**src/rtl/riscv_pkg.sv**
```systemverilog
// riscv_pkg: shared types and constants for the memory port arbiter.
// Holds the arbiter FSM state encoding and the NOP instruction that is
// returned to fetch when a memory access is abandoned.
package riscv_pkg;

    typedef enum logic [1:0] {
        IDLE   = 2'd0,
        BUSY_I = 2'd1,
        BUSY_D = 2'd2,
        RESP   = 2'd3
    } arb_state_t;

    // addi x0, x0, 0
    localparam logic [31:0] NOP_INSTR = 32'h0000_0013;

endpackage

```
**src/rtl/mem_arb_watchdog.sv**
```systemverilog
// mem_arb_watchdog: counts consecutive wait cycles of an outstanding
// memory access and flags expiry on the TIMEOUT-th cycle without mem_ready.
// Only instantiated when MEM_ARB_TIMEOUT_EN is defined.
module mem_arb_watchdog #(
    parameter int TIMEOUT = 255
) (
    input  logic clk,
    input  logic rst,
    input  logic busy_i,
    input  logic ready_i,
    output logic expired_o
);
    localparam int CW = $clog2(TIMEOUT + 1);

    logic [CW-1:0] cnt_q;
    logic [CW-1:0] cnt_d;

    // Next count: restart whenever the access is not waiting, saturate at TIMEOUT.
    always_comb begin
        cnt_d = cnt_q;
        if (!busy_i || ready_i) begin
            cnt_d = '0;
        end else if (cnt_q != CW'(TIMEOUT)) begin
            cnt_d = cnt_q + 1'b1;
        end
    end

    // Wait-cycle counter register.
    always_ff @(posedge clk) begin
        if (!rst) begin
            cnt_q <= '0;
        end else begin
            cnt_q <= cnt_d;
        end
    end

    // Expire during the TIMEOUT-th consecutive cycle with ready low.
    assign expired_o = busy_i & ~ready_i & (cnt_q == CW'(TIMEOUT - 1));

endmodule

```
**src/rtl/mem_port_arbiter.sv**
```systemverilog
// mem_port_arbiter: shares one single-ported memory between instruction
// fetch and data load/store, data having fixed priority. Read data is
// latched per requester until the pipeline advances; stall_mem freezes the
// pipeline while any requester is still unserved.
// Optional feature macro: MEM_ARB_TIMEOUT_EN (access watchdog + arb_err).
//
// Memory handshake: mem_valid is held high with stable mem_we/addr/wdata/be
// from the cycle after the grant until the cycle in which mem_ready=1; that
// cycle completes the access and mem_rdata is sampled on its closing edge.
module mem_port_arbiter
    import riscv_pkg::*;
#(
    parameter int XLEN    = 32,
    parameter int AW      = 32,
    parameter int TIMEOUT = 255
) (
    input  logic            clk,
    input  logic            rst,
    input  logic            if_req,
    input  logic [AW-1:0]   if_addr,
    output logic [XLEN-1:0] if_rdata,
    input  logic            d_req,
    input  logic            d_we,
    input  logic [AW-1:0]   d_addr,
    input  logic [XLEN-1:0] d_wdata,
    input  logic [3:0]      d_be,
    output logic [XLEN-1:0] d_rdata,
    output logic            mem_valid,
    output logic            mem_we,
    output logic [AW-1:0]   mem_addr,
    output logic [XLEN-1:0] mem_wdata,
    output logic [3:0]      mem_be,
    input  logic            mem_ready,
    input  logic [XLEN-1:0] mem_rdata,
    output logic            stall_mem,
    output logic            arb_err
);

    arb_state_t      state_q;
    logic            i_served_q;
    logic            d_served_q;
    logic            mem_valid_q;
    logic            mem_we_q;
    logic [AW-1:0]   mem_addr_q;
    logic [XLEN-1:0] mem_wdata_q;
    logic [3:0]      mem_be_q;
    logic [XLEN-1:0] if_rdata_q;
    logic [XLEN-1:0] d_rdata_q;
    logic            i_pend;
    logic            d_pend;
    logic            timeout_hit;

    assign i_pend    = if_req & ~i_served_q;
    assign d_pend    = d_req & ~d_served_q;
    assign stall_mem = i_pend | d_pend;

`ifdef MEM_ARB_TIMEOUT_EN
    logic arb_err_q;
    logic wd_busy;

    assign wd_busy = (state_q == BUSY_I) || (state_q == BUSY_D);

    mem_arb_watchdog #(
        .TIMEOUT(TIMEOUT)
    ) u_watchdog (
        .clk      (clk),
        .rst      (rst),
        .busy_i   (wd_busy),
        .ready_i  (mem_ready),
        .expired_o(timeout_hit)
    );

    // Sticky error flag, cleared only by reset.
    always_ff @(posedge clk) begin
        if (!rst) begin
            arb_err_q <= 1'b0;
        end else if (timeout_hit) begin
            arb_err_q <= 1'b1;
        end
    end

    assign arb_err = arb_err_q;
`else
    logic unused_timeout;

    assign unused_timeout = (TIMEOUT == 0);
    assign timeout_hit    = 1'b0;
    assign arb_err        = 1'b0;
`endif

    // Arbiter FSM: grant, hold the registered request, capture the response.
    always_ff @(posedge clk) begin
        if (!rst) begin
            state_q     <= IDLE;
            i_served_q  <= 1'b0;
            d_served_q  <= 1'b0;
            mem_valid_q <= 1'b0;
            mem_we_q    <= 1'b0;
            mem_addr_q  <= '0;
            mem_wdata_q <= '0;
            mem_be_q    <= '0;
            if_rdata_q  <= '0;
            d_rdata_q   <= '0;
        end else begin
            // Pipeline advance or a withdrawn request retires the served flag;
            // a completion below overrides this in the same cycle.
            if (!stall_mem || !if_req) i_served_q <= 1'b0;
            if (!stall_mem || !d_req)  d_served_q <= 1'b0;

            case (state_q)
                IDLE, RESP: begin
                    if (d_pend) begin
                        state_q     <= BUSY_D;
                        mem_valid_q <= 1'b1;
                        mem_we_q    <= d_we;
                        mem_addr_q  <= d_addr;
                        mem_wdata_q <= d_wdata;
                        mem_be_q    <= d_be;
                    end else if (i_pend) begin
                        state_q     <= BUSY_I;
                        mem_valid_q <= 1'b1;
                        mem_we_q    <= 1'b0;
                        mem_addr_q  <= if_addr;
                        mem_wdata_q <= '0;
                        mem_be_q    <= 4'hF;
                    end else begin
                        state_q <= IDLE;
                    end
                end
                BUSY_I: begin
                    if (mem_ready) begin
                        if_rdata_q  <= mem_rdata;
                        i_served_q  <= 1'b1;
                        mem_valid_q <= 1'b0;
                        state_q     <= RESP;
                    end else if (timeout_hit) begin
                        if_rdata_q  <= XLEN'(NOP_INSTR);
                        i_served_q  <= 1'b1;
                        mem_valid_q <= 1'b0;
                        state_q     <= RESP;
                    end
                end
                BUSY_D: begin
                    if (mem_ready) begin
                        if (!mem_we_q) d_rdata_q <= mem_rdata;
                        d_served_q  <= 1'b1;
                        mem_valid_q <= 1'b0;
                        state_q     <= RESP;
                    end else if (timeout_hit) begin
                        if (!mem_we_q) d_rdata_q <= '0;
                        d_served_q  <= 1'b1;
                        mem_valid_q <= 1'b0;
                        state_q     <= RESP;
                    end
                end
                default: state_q <= IDLE;
            endcase
        end
    end

    assign mem_valid = mem_valid_q;
    assign mem_we    = mem_we_q;
    assign mem_addr  = mem_addr_q;
    assign mem_wdata = mem_wdata_q;
    assign mem_be    = mem_be_q;
    assign if_rdata  = if_rdata_q;
    assign d_rdata   = d_rdata_q;

endmodule

```
**config.mk**
```make
export PLATFORM = ihp-sg13g2
export DESIGN_NAME = mem_port_arbiter
export DESIGN_NICKNAME = d
export VERILOG_FILES = /design/src/rtl/riscv_pkg.sv /design/src/rtl/mem_arb_watchdog.sv /design/src/rtl/mem_port_arbiter.sv
export SDC_FILE = /design/constraint.sdc
export NUM_CORES = 1
export LEC_CHECK = 0
export ABC_AREA = 0
export BUFFER_PORTS_ARGS = -buffer_cell sg13g2_buf_4
export CAP_MARGIN = 20
export CORE_MARGIN = 30
export CORE_UTILIZATION = 30
export CTS_BUF_LIST = sg13g2_buf_16
export DETAILED_ROUTE_END_ITERATION = 6
export GPL_TIMING_DRIVEN = 0
export SLEW_MARGIN = 40
export SYNTH_ARGS = -nofsm -noshare
export SYNTH_HDL_FRONTEND = slang
export SYNTH_SLANG_ARGS = --single-unit
export TNS_END_PERCENT = 5
```
**constraint.sdc**
```tcl
create_clock -name clk -period 1.7 [get_ports clk]
set_input_delay 0.17 -clock clk [delete_from_list [all_inputs] [get_ports clk]]
set_output_delay 0.17 -clock clk [all_outputs]
set_load 0.005 [all_outputs]
```
; ---- Word-level counts from Yosys, hierarchy flattened
; Cells that the tools add are included.
[word_totals]
memories = 0
reg_bits = 138
latchBits = 0
mem_bits_ro = 0
mem_bits_rw = 0
inputBits = 138
[op_classes]
n_eq_ne = 5
addsub = 0
shifts = 0
bitwise_logic = 6
n_lt_le_gt_ge = 0
n_mux = 25
mul = 0
n_reduce_logical = 13
div_mod_pow = 0
[ops]
columns = operator, count
row1 = 2-to-1 mux 32 bit, 7
row2 = 2-to-1 mux 1 bit, 12
row3 = 2-to-1 mux 4 bit, 2
row4 = AND reduction 2 bit, 3
row5 = equality test 2 bit (second input constant), 2
row6 = 2-to-1 mux 2 bit, 2
row7 = case mux 2 bit (2 select lines), 1
row8 = OR reduction 2 bit, 2
row9 = zero test 1 bit, 3
row10 = != test 3 bit (second input constant), 1
row11 = inverter 1 bit, 3
row12 = AND reduction 3 bit, 1
row13 = bitwise AND 1 bit, 2
row14 = equality test 2 x 1 -> 1 bit (second input constant), 1
row15 = zero test 2 bit, 1
row16 = logical OR 1 bit, 2
row17 = != test 2 x 1 -> 1 bit (second input constant), 1
row18 = case mux 1 bit (2 select lines), 1
row19 = nonzero test 2 bit, 1
row20 = OR 1 bit, 1

; ---- Depth between registers and ports, before layout
; Gate-level depths: netlist (run 1).
[depth]
word_depth = 8
mapped_depth = 7
mapped_depth_nobuf = 4

; ---- Least setup slack after synthesis (run 1)
; Ideal clock, no wire load.
[synth_path]
path_kind = register to register
start = reg state_q[0]
end = reg d_rdata_q[10], in the netlist d_rdata[10]
t_required_ns = 1.583
path_buffers = 2
setup_slack_ns = 0.626
setup_ns = 0.117
arrival_ns = 0.956
stages_incl_launch_ff = 7
path_cell_list = dfrbpq_1 > buf_16 > nand3b_1 > nor2_2 > buf_8 > mux2_1 > and2_1
[synth_via]
elab_chain_cells = 2
[synth_lines]
columns = element, line_no
row1 = "start, declared", mem_port_arbiter.sv:39  ; arb_state_t state_q;
row2 = "start signal, assigned", mem_port_arbiter.sv:94  ; state_q <= IDLE;
row3 = "start signal, assigned", mem_port_arbiter.sv:113  ; state_q <= BUSY_D;
row4 = "start signal, assigned", mem_port_arbiter.sv:120  ; state_q <= BUSY_I;
row5 = equality test 2 bit, mem_port_arbiter.sv:110  ; case (state_q)
row6 = AND reduction 3 bit (no source line), -
row7 = "end signal, assigned", mem_port_arbiter.sv:145  ; if (!mem_we_q) d_rdata_q <= mem_rdata;
row8 = "end, declared", mem_port_arbiter.sv:48  ; logic [XLEN-1:0] d_rdata_q;
; Every way passes these cells.
; A chain may end at the register's enable or synchronous reset.

; ---- Worst setup path in the final report (run 1)
[layout_path]
start = reg state_q[1]
end = reg mem_addr_q[27], in the netlist mem_addr[27]
[layout_via]
elab_chain_cells = 3
word_cells_on_any_way = 4
classes_between = eq/ne (1) / reduce/logical (3)
[layout_lines]
columns = element, line_no
row1 = equality test 2 bit or zero test 2 bit (tied branches), mem_port_arbiter.sv:110
row2 = OR reduction 2 bit *, mem_port_arbiter.sv:110
row3 = AND reduction 2 bit (no source line) *, -
row4 = "end signal, assigned", mem_port_arbiter.sv:116  ; mem_addr_q <= d_addr;
row5 = "end signal, assigned", mem_port_arbiter.sv:123  ; mem_addr_q <= if_addr;
row6 = "end, declared", mem_port_arbiter.sv:44  ; logic [AW-1:0] mem_addr_q;
; Every way passes the cells marked *; elsewhere a longest branch is shown, timed or not.

==> impl_metrics.env, run 1 <==
export IMPL_synth_seq_cells=138
export IMPL_setup_viol=0
export IMPL_min_period_ns=1.52
export IMPL_diodes=0
export IMPL_cts_sinks=138
export IMPL_design_core_area_um2=37800
export IMPL_stdcell_area_um2=19000
export IMPL_gr_total_overflow=0
export IMPL_period_share_pct=89.3
export IMPL_die_x_um=256
export IMPL_port_buffers=271
export IMPL_worst_setup_path_start_kind="flop"
export IMPL_grt_max_degree=17
export IMPL_hpwlAfterDp_um=27800
export IMPL_drv_fanout=1
export IMPL_run_status="complete, but fails checks"
export IMPL_antenna_found_initial=0
export IMPL_io_pins=274
export IMPL_switching_share_pct=17.5
export IMPL_fp_row_count=51
export IMPL_reg2reg_to="mem_addr[27]$_SDFFE_PN0P_"
export IMPL_cts_path_max_buffers=3
export IMPL_clk_pin_slew_ns=0.02
export IMPL_cts_buffers=49
export IMPL_ys_seq_area_share_pct=58.6
export IMPL_yosysWarnings=1
export IMPL_drt_iter0_markers=159
export IMPL_tap_cells=0
export IMPL_cap_violations=0
export IMPL_p_int_mw=9.83
export IMPL_crit_path_max_fanout=8
export IMPL_htree_levels=5
export IMPL_crit_required_ns=1.86
export IMPL_max_slew_margin_pct=88.8
export IMPL_cp_cell_sequence="buf_8, xor2_1, a21oi_1, buf_4, buf_2, buf_8, buf_1, mux2_1, and2_1"
export IMPL_grt_use_total_pct=6.73
export IMPL_cellLeakagePower_nw=1350
export IMPL_wirelength_um=33500
export IMPL_seqPwrFrac_pct=40.7
export IMPL_synthDistinctLibCells=25
export IMPL_ant_nets=0
export IMPL_worstMarginPinSlew_ns=0.280
export IMPL_crit_type="flop to flop"
export IMPL_cpMostUsedCell="buf_8"
export IMPL_dpl_cell_area_um2=16700
export IMPL_drc=0
export IMPL_p_clk_share_pct=47.2
export IMPL_cts_root_buf="buf_16"
export IMPL_arrival_ns=1.68
export IMPL_routed_via_density=4.91
export IMPL_gp_congestion=0.596
export IMPL_grt_pass1_wl_um=47200
export IMPL_die_area_um2=65600
export IMPL_die_h_um=256
export IMPL_syn_inst=515
export IMPL_synth_flop_cell="dfrbpq_1"
export IMPL_cts_tree="built"
export IMPL_grt_pass1_vias=5569
export IMPL_switchingPower_mw=2.08
export IMPL_insertion_delay_ns=0.30
export IMPL_worst_path_max_delay_cell="mux2_1"
export IMPL_hold_viol=0
export IMPL_p_comb_share_pct=12.1
export IMPL_rr_worst_depth=9
export IMPL_synth_cell_area_um2=11500
export IMPL_r2r_start="state_q[1]$_SDFFE_PN0P_"
export IMPL_syn_avg_cell_area_um2=22.4
export IMPL_rsz0062_at_grt="no"
export IMPL_holdCritPathClass="input pin to flop"
export IMPL_fin_skew_ns=0.0226
export IMPL_drtPass1Iterations=4
export IMPL_fin_nets=1147
export IMPL_cp_slowest_stage_delay_ns=0.21
export IMPL_failed_checks="fanout limit"
export IMPL_crit_end="mem_addr[27]$_SDFFE_PN0P_"
export IMPL_startpoint="state_q[1]$_SDFFE_PN0P_"
export IMPL_place_inst=958
export IMPL_endpoint_kind="flop"
export IMPL_fmax_mhz=658
export IMPL_initial_core_util_pct=30.6
export IMPL_r2r_slack_ns=0.18
export IMPL_drive_gt1_share_pct=34.7
export IMPL_area_growth_pct=64.7
export IMPL_p_per_area_nw_per_um2=627
export IMPL_fillerInstances=2119
export IMPL_layoutNonFillerInstCount=1017
export IMPL_finalMaxSlewViolations=0
export IMPL_peakVddDrop_mv=9.81
export IMPL_wl_per_cell_um=32.9
export IMPL_vias=4991
export IMPL_hold_buffers=0
## layout make-up
class                      count  area (µm²)  area share, %
clock buffer                  49        2220           11.7
tie                          139        1010           5.31
timing repair buffer         306        4190           22.1
inverter                       5        27.2          0.143
buffer                        42         532           2.80
multi-input combinational    328        4200           22.1
sequential                   138        6760           35.6
clock inverter                10        54.4          0.286
## cells by family (layout without fill, tap and decap cells)
group / after synthesis / in the layout / synth area share, %
compound gates: 52 / 52 / 4.63
xor+xnor: 1 / 1 / 0.126
buf+inv: 47 / 412 / 4.84
flops: 138 / 138 / 58.6
mux: 128 / 128 / 20.2
other cells: 2 / 139 / 0.126
simple gates: 147 / 147 / 11.5
## layout by cell type, fill, tap and decap left out, types with 2 or more instances in the layout
cell type,netlist,final
a21oi_1,6,6
a22oi_1,33,33
and2_1,99,99
buf_1,13,45
buf_16,1,50
buf_2,16,19
buf_4,2,273
buf_8,8,8
dfrbpq_1,138,138
dlygate4sd2_1,2,2
inv_1,5,15
mux2_1,126,126
mux2_2,2,2
nand2_1,4,4
nand2b_1,3,3
nand3_1,2,2
nor2_1,2,2
nor2b_1,35,35
o21ai_1,12,12
tiehi,1,138
## Yosys cell counts, types with 2 or more instances
cell type / number / area, µm²
nor2b_1: 35 / 318
mux2_1: 126 / 2290
and2_1: 99 / 898
nand2b_1: 3 / 27.2
a22oi_1: 33 / 358
buf_1: 13 / 94.3
dfrbpq_1: 138 / 6760
nand3_1: 2 / 18.1
buf_8: 8 / 189
nand2_1: 4 / 29.0
buf_2: 16 / 145
inv_1: 5 / 27.2
dlygate4sd2_1: 2 / 29.0
mux2_2: 2 / 39.9
buf_4: 2 / 29.0
a21oi_1: 6 / 54.4
nor2_1: 2 / 14.5
o21ai_1: 12 / 109
## worst max-delay path: cells and delay by family, from the launching register on
family | cells | cell delay [ns]
AND/OR/NAND/NOR | 1 | 0.08
flip-flops | 1 | 0.18
XOR/XNOR | 1 | 0.12
buffers and inverters | 5 | 0.69
AO/OA/AOI/OAI | 1 | 0.10
multiplexers | 1 | 0.21
## registers in the layout, summed over array words and instances (netlist names), 2 cells and up
signal     flops
d_rdata       32
mem_addr      32
state_q        2
mem_wdata     32
if_rdata      32
mem_be         4
## power by group through the flow
stage	registers, mW	logic [mW]	clock network (mW)
2_1_floorplan	4.86	0.730	0
3_3_place_gp	4.88	1.40	0
3_5_place_dp	4.89	1.45	0
4_1_cts	4.86	1.46	5.69
5_1_grt	4.87	1.57	5.86
6_report	4.85	1.44	5.62
## per-layer routing
| layer | vias up | wire length, µm | GRT usage (%) |
|---|---|---|---|
| Metal1 | 2729 | - | - |
| Metal2 | 2229 | 17000 | 15.7 |
| Metal3 | 31 | 16000 | 11.5 |
| Metal4 | 2 | 417 | 0.171 |
| Metal5 | - | 2 | 0 |
## worst min path at each step
stage,to,cells past startpoint,start
2_1_floorplan,mem_be[0]$_SDFFE_PN0P_,2,d_be[0]
3_3_place_gp,mem_wdata[28]$_SDFFE_PN0P_,2,mem_wdata[28]$_SDFFE_PN0P_
3_5_place_dp,mem_wdata[11]$_SDFFE_PN0P_,2,mem_wdata[11]$_SDFFE_PN0P_
4_1_cts,mem_be[1]$_SDFFE_PN0P_,3,d_be[1]
5_1_grt,mem_we$_SDFFE_PN0P_,3,d_we
6_report,mem_be[1]$_SDFFE_PN0P_,3,d_be[1]
## repair_timing
action | in CTS | in global routing
setup endpoints to repair | 0 | 23
setup buffers | 0 | 0
gates resized for setup | 0 | 3
## per-stage QoR
step	util (%)	TNS, ns	hold slack, ns	total power [mW]	worst slack (ns)
6_report	50.3	0	0.0568	11.9	0.181
5_1_grt	50.3	0	0.0108	12.3	0.0179
4_1_cts	50.3	0	0.0378	12.0	0.00759
3_5_place_dp	44.3	-0.0143	0.297	6.34	-0.00903
3_3_place_gp	43.6	0	0.295	6.28	0.435
2_1_floorplan	-	0	0.269	5.59	0.626
Power figures use the tool's default switching activity.
==> run 2, diff against run 1 <==
--- a/config.mk
+++ b/config.mk
@@ -8,7 +8,7 @@
 export ABC_AREA = 0
 export BUFFER_PORTS_ARGS = -buffer_cell sg13g2_buf_4
 export CAP_MARGIN = 20
-export CORE_MARGIN = 30
+export CORE_MARGIN = 20
 export CORE_UTILIZATION = 30
 export CTS_BUF_LIST = sg13g2_buf_16
 export DETAILED_ROUTE_END_ITERATION = 6
==> impl_metrics.env, run 2 (same netlist as run 1, synthesis figures left out) <==
export IMPL_peakVddDrop_mv=18.8
export IMPL_drc=0
export IMPL_gr_total_overflow=0
export IMPL_cts_root_buf="buf_16"
export IMPL_wl_per_cell_um=30.1
export IMPL_fillerInstances=2109
export IMPL_rsz0062_at_grt="no"
export IMPL_crit_type="flop to flop"
export IMPL_drv_fanout=1
export IMPL_critical_path_top_delay_family="buffers and inverters"
export IMPL_fmax_mhz=664
export IMPL_worst_path_max_delay_cell="buf_1"
export IMPL_failed_checks="fanout limit"
export IMPL_finalSetupTns_ns=0
export IMPL_hpwlAfterDp_um=25100
export IMPL_tap_cells=0
export IMPL_cts_sinks=138
export IMPL_cts_buffers=49
export IMPL_area_growth_pct=64.7
export IMPL_cp_slowest_stage_delay_ns=0.21
export IMPL_diodes=0
export IMPL_routed_via_density=4.79
export IMPL_finalMaxSlewViolations=0
export IMPL_cts_tree="built"
export IMPL_final_common_cell="buf_4"
export IMPL_min_period_ns=1.51
export IMPL_drive_gt1_share_pct=34.5
export IMPL_gp_congestion=0.608
export IMPL_design_core_area_um2=37800
export IMPL_arrival_ns=1.67
export IMPL_port_buffers=271
export IMPL_setup_viol=0
export IMPL_ant_nets=0
export IMPL_critPathBufInv=5
export IMPL_crit_required_ns=1.87
export IMPL_whs_ns=0.0506
export IMPL_cellLeakagePower_nw=1350
export IMPL_htree_levels=5
export IMPL_die_area_um2=55700
export IMPL_max_slew_margin_pct=88.8
export IMPL_insertion_delay_ns=0.29
export IMPL_grt_use_total_pct=7.40
export IMPL_run_status="complete, but fails checks"
export IMPL_fp_row_count=51
export IMPL_grt_pass1_vias=5656
export IMPL_worst_setup_path_start_kind="flop"
export IMPL_fin_nets=1147
export IMPL_cts_setup_buffers=0
export IMPL_cts_path_max_buffers=3
export IMPL_worstMarginPinSlew_ns=0.280
export IMPL_endpoint_kind="flop"
export IMPL_period_share_pct=88.6
export IMPL_die_h_um=236
export IMPL_cap_violations=0
export IMPL_holdCritPathClass="input pin to flop"
export IMPL_drt_iter0_markers=156
export IMPL_antenna_found_initial=0
export IMPL_initial_core_util_pct=30.6
export IMPL_io_pins=274
export IMPL_grt_pass1_wl_um=44600
export IMPL_clk_pin_slew_ns=0.02
export IMPL_cp_cell_sequence="buf_16, xor2_1, a21oi_1, buf_4, buf_2, buf_8, buf_1, mux2_1, and2_1"
export IMPL_crit_path_max_fanout=8
export IMPL_fin_skew_ns=0.00904
export IMPL_die_x_um=236
export IMPL_vias=4875
export IMPL_grt_max_degree=17
export IMPL_hold_viol=0
export IMPL_layout_common_cells="buf_4, dfrbpq_1, tiehi, mux2_1, and2_1"
export IMPL_drtPass1Iterations=4
export IMPL_wirelength_um=30600
export IMPL_p_per_area_nw_per_um2=626
-- run 2: changes by cell type in the layout (fill, tap and decap cells not counted) --
| cell | change |
|---|---|
| buf_1 | +2 |
| buf_2 | -2 |
-- run 2: area by class of cell --
type / instances / area, µm² / area share [%]
plain buffers: 42 / 532 / 2.80
flip-flops and latches: 138 / 6760 / 35.6
clock inverters: 10 / 54.4 / 0.287
multi-input cells: 328 / 4200 / 22.1
tie cells: 139 / 1010 / 5.31
clock buffers: 49 / 2220 / 11.7
inverters: 5 / 27.2 / 0.143
repair buffers: 306 / 4190 / 22.1
-- run 2: what timing repair did --
action	CTS	global route
setup endpoints to repair	0	20
resized for setup	0	1
hold buffers	0	0
-- run 2: power breakdown --
part | internal (mW) | switching, mW
Sequential | 4.76 | 0.0957
Clock | 4.18 | 1.43
Combinational | 0.885 | 0.531
Total | 9.83 | 2.06
-- run 2: worst paths after layout --
path / startpoint / endpoint / slack [ns] / cells after the start
worst min-delay path: d_be[3] / mem_be[3]$_SDFFE_PN0P_ / 0.05 / 3
worst max-delay path: state_q[0]$_SDFFE_PN0P_ / mem_addr[25]$_SDFFE_PN0P_ / 0.19 / 9
worst max register to register: state_q[0]$_SDFFE_PN0P_ / mem_addr[25]$_SDFFE_PN0P_ / 0.19 / 9
worst min register to register: mem_wdata[14]$_SDFFE_PN0P_ / mem_wdata[14]$_SDFFE_PN0P_ / 0.30 / 2
-- run 2: through the flow --
stage | instance area, µm² | utilization (%) | setup WS, ns | total power [mW] | instances
floorplan | 12500 | - | 0.626 | 5.59 | 652
global placement | 16500 | 43.6 | 0.435 | 6.26 | 923
detailed placement | 16700 | 44.3 | 0.0344 | 6.32 | 958
CTS | 19000 | 50.3 | 0.0444 | 12.0 | 1017
global route | 19000 | 50.3 | 0.0644 | 12.3 | 1017
finish | 19000 | 50.3 | 0.193 | 11.9 | 1017
-- run 2: worst register-to-register path: stages, from the launching register on --
cell      delay [ns]
dfrbpq_1        0.20
buf_16          0.09
xor2_1          0.11
a21oi_1         0.10
buf_4           0.12
buf_2           0.16
buf_8           0.12
buf_1           0.21
mux2_1          0.21
and2_1          0.07
-- run 2: per-layer routing --
metal,part of all wire (%),wire length [µm],global-route usage [%]
Metal2,51,15600,17.2
Metal3,49,14900,12.8
Metal4,0.41,127,0
Metal5,0,0,0
==> run 3, diff against run 2 <==
--- a/config.mk
+++ b/config.mk
@@ -6,13 +6,15 @@
 export NUM_CORES = 1
 export LEC_CHECK = 0
 export ABC_AREA = 0
-export BUFFER_PORTS_ARGS = -buffer_cell sg13g2_buf_4
+export ABC_CLOCK_PERIOD_IN_PS = 1700
 export CAP_MARGIN = 20
 export CORE_MARGIN = 20
 export CORE_UTILIZATION = 30
 export CTS_BUF_LIST = sg13g2_buf_16
 export DETAILED_ROUTE_END_ITERATION = 6
+export DONT_BUFFER_PORTS = 1
 export GPL_TIMING_DRIVEN = 0
+export SETUP_SLACK_MARGIN = 0.4
 export SLEW_MARGIN = 40
 export SYNTH_ARGS = -nofsm -noshare
 export SYNTH_HDL_FRONTEND = slang
==> impl_metrics.env, run 3 (same netlist as run 1, synthesis figures left out) <==
export IMPL_tap_cells=0
export IMPL_reg2reg_to="mem_addr[5]$_SDFFE_PN0P_"
export IMPL_min_path_cells=2
export IMPL_grt_max_degree=17
export IMPL_layoutNonFillerInstCount=787
export IMPL_hpwlAfterDp_um=22300
export IMPL_cts_root_buf="buf_16"
export IMPL_wl_per_cell_um=35.8
export IMPL_hold_start="d_wdata[12]"
export IMPL_drtPass1Iterations=4
export IMPL_insertion_delay_ns=0.29
export IMPL_place_inst=686
export IMPL_cellLeakagePower_nw=1500
export IMPL_io_pins=274
export IMPL_diodes=0
export IMPL_p_clk_share_pct=48.4
export IMPL_drc=0
export IMPL_run_status="complete, but fails checks"
export IMPL_die_h_um=236
export IMPL_final_common_cell="tiehi"
export IMPL_setup_viol=0
export IMPL_failed_checks="fanout limit"
export IMPL_area_growth_pct=37.9
export IMPL_crit_type="flop to flop"
export IMPL_r2r_start="d_served_q$_SDFF_PN0_"
export IMPL_grt_pass1_wl_um=39300
export IMPL_htree_levels=5
export IMPL_worstMarginPinSlew_ns=0.279
export IMPL_hold_end="mem_wdata[12]$_SDFFE_PN0P_"
export IMPL_cts_buffers=49
export IMPL_crit_path_max_fanout=8
export IMPL_finalSetupTns_ns=0
export IMPL_drv_fanout=1
export IMPL_p_comb_share_pct=9.1
export IMPL_multiInputGateArea_um2=4210
export IMPL_fin_nets=917
export IMPL_cts_sinks=138
export IMPL_fillerInstances=2202
export IMPL_wirelength_um=28100
export IMPL_cp_cell_sequence="nor2b_1, buf_2, buf_2, buf_1, mux2_1, mux2_1, and2_1"
export IMPL_worst_setup_path_start_kind="flop"
export IMPL_p_per_area_nw_per_um2=729
export IMPL_cts_tree="built"
export IMPL_seqPwrFrac_pct=42.4
export IMPL_grt_use_metal2_pct=15.2
export IMPL_cap_violations=0
export IMPL_initial_core_util_pct=30.6
export IMPL_gp_congestion=0.610
export IMPL_seq_area_um2=6760
export IMPL_grt_pass1_vias=4600
export IMPL_period_share_pct=72.7
export IMPL_worst_path_max_delay_cell="mux2_1"
export IMPL_routed_via_density=5.43
export IMPL_layout_common_cells="tiehi, dfrbpq_1, mux2_1, and2_1, buf_16"
export IMPL_cp_slowest_stage_delay_ns=0.22
export IMPL_fp_row_count=51
export IMPL_cts_path_max_buffers=3
export IMPL_min_period_ns=1.24
export IMPL_grt_busiest_layer="Metal2"
export IMPL_gr_total_overflow=0
export IMPL_gr_usage_metal3_pct=11.5
export IMPL_peakVddDrop_mv=7.82
export IMPL_holdCritPathClass="input pin to flop"
export IMPL_drive_gt1_share_pct=12.7
export IMPL_die_x_um=236
export IMPL_die_area_um2=55700
export IMPL_switchingPower_mw=2.00
export IMPL_metal4_usage_pct=0
export IMPL_drt_iter0_markers=181
export IMPL_ant_nets=0
export IMPL_rr_worst_depth=7
export IMPL_grt_use_total_pct=6.59
export IMPL_antenna_found_initial=0
export IMPL_hold_viol=0
export IMPL_power_total_mw=11.6
export IMPL_vias=4273
export IMPL_max_slew_margin_pct=88.9
export IMPL_endpoint_kind="flop"
export IMPL_fmax_mhz=809
export IMPL_crit_required_ns=1.86
export IMPL_clk_pin_slew_ns=0.02
export IMPL_finalMaxSlewViolations=0
export IMPL_switching_share_pct=17.3
export IMPL_p_int_mw=9.59
export IMPL_design_core_area_um2=37800
export IMPL_port_buffers=0
export IMPL_rsz0062_at_grt="yes"
export IMPL_r2r_slack_ns=0.46
export IMPL_fin_skew_ns=0.0182
export IMPL_arrival_ns=1.40
-- run 3: power groups by stage --
stage,Clock [mW],Sequential [mW],Combinational [mW]
4_1_cts,5.69,4.93,0.973
3_5_place_dp,0,4.96,0.899
2_1_floorplan,0,4.86,0.730
5_1_grt,5.86,4.95,1.15
3_3_place_gp,0,4.96,0.846
6_report,5.62,4.92,1.06
-- run 3: worst max path at each step --
stage / from / to / slack, ns / cells after the start
2_1_floorplan: state_q[0]$_SDFFE_PN0P_ / d_rdata[10]$_SDFFE_PN0P_ / 0.63 / 6
3_3_place_gp: state_q[0]$_SDFFE_PN0P_ / d_rdata[23]$_SDFFE_PN0P_ / 0.42 / 6
3_5_place_dp: state_q[0]$_SDFFE_PN0P_ / mem_addr[29]$_SDFFE_PN0P_ / -0.02 / 9
4_1_cts: state_q[0]$_SDFFE_PN0P_ / d_rdata[4]$_SDFFE_PN0P_ / 0.30 / 8
5_1_grt: state_q[0]$_SDFFE_PN0P_ / mem_addr[6]$_SDFFE_PN0P_ / 0.37 / 9
6_report: d_served_q$_SDFF_PN0_ / mem_addr[5]$_SDFFE_PN0P_ / 0.46 / 7
-- run 3: layer usage --
layer | up-vias | wire [µm]
Metal4 | 0 | 381
Metal5 | - | 0
Metal3 | 58 | 13800
Metal2 | 1938 | 14000
Metal1 | 2277 | -
-- run 3: timing repair --
item / in CTS / in global routing
cloned: 0 / 0
hold endpoints to repair: 22 / 16
hold buffers: 22 / 14
pin swaps: 1 / 1
setup endpoints to repair: 105 / 102
setup buffers: 1 / 4
gates resized for setup: 17 / 25
-- run 3: layout make-up --
cell class | instances | area share, %
Clock inverter | 10 | 0.342
Timing Repair Buffer | 76 | 6.72
Multi-Input combinational cell | 328 | 26.5
Buffer | 42 | 3.47
Inverter | 5 | 0.171
Clock buffer | 49 | 14.0
Tie cell | 139 | 6.34
Sequential cell | 138 | 42.5
-- run 3: critical path, delay by kind of cell (launching register included) --
kind                   cells  cell delay [ns]
buffers and inverters      3             0.48
multiplexers               2             0.34
flip-flops                 1             0.18
AND/OR/NAND/NOR            2             0.13
-- run 3: metrics by stage --
stage          worst slack, ns  area [µm²]  util, %  hold slack [ns]
6_report                 0.464       15900     42.1           0.0243
5_1_grt                  0.366       15900     42.1          0.00156
4_1_cts                  0.304       15500     41.1         0.000270
3_5_place_dp           -0.0185       12800     33.8            0.279
3_3_place_gp             0.422       12500     33.2            0.274
2_1_floorplan            0.626       12500        -            0.269
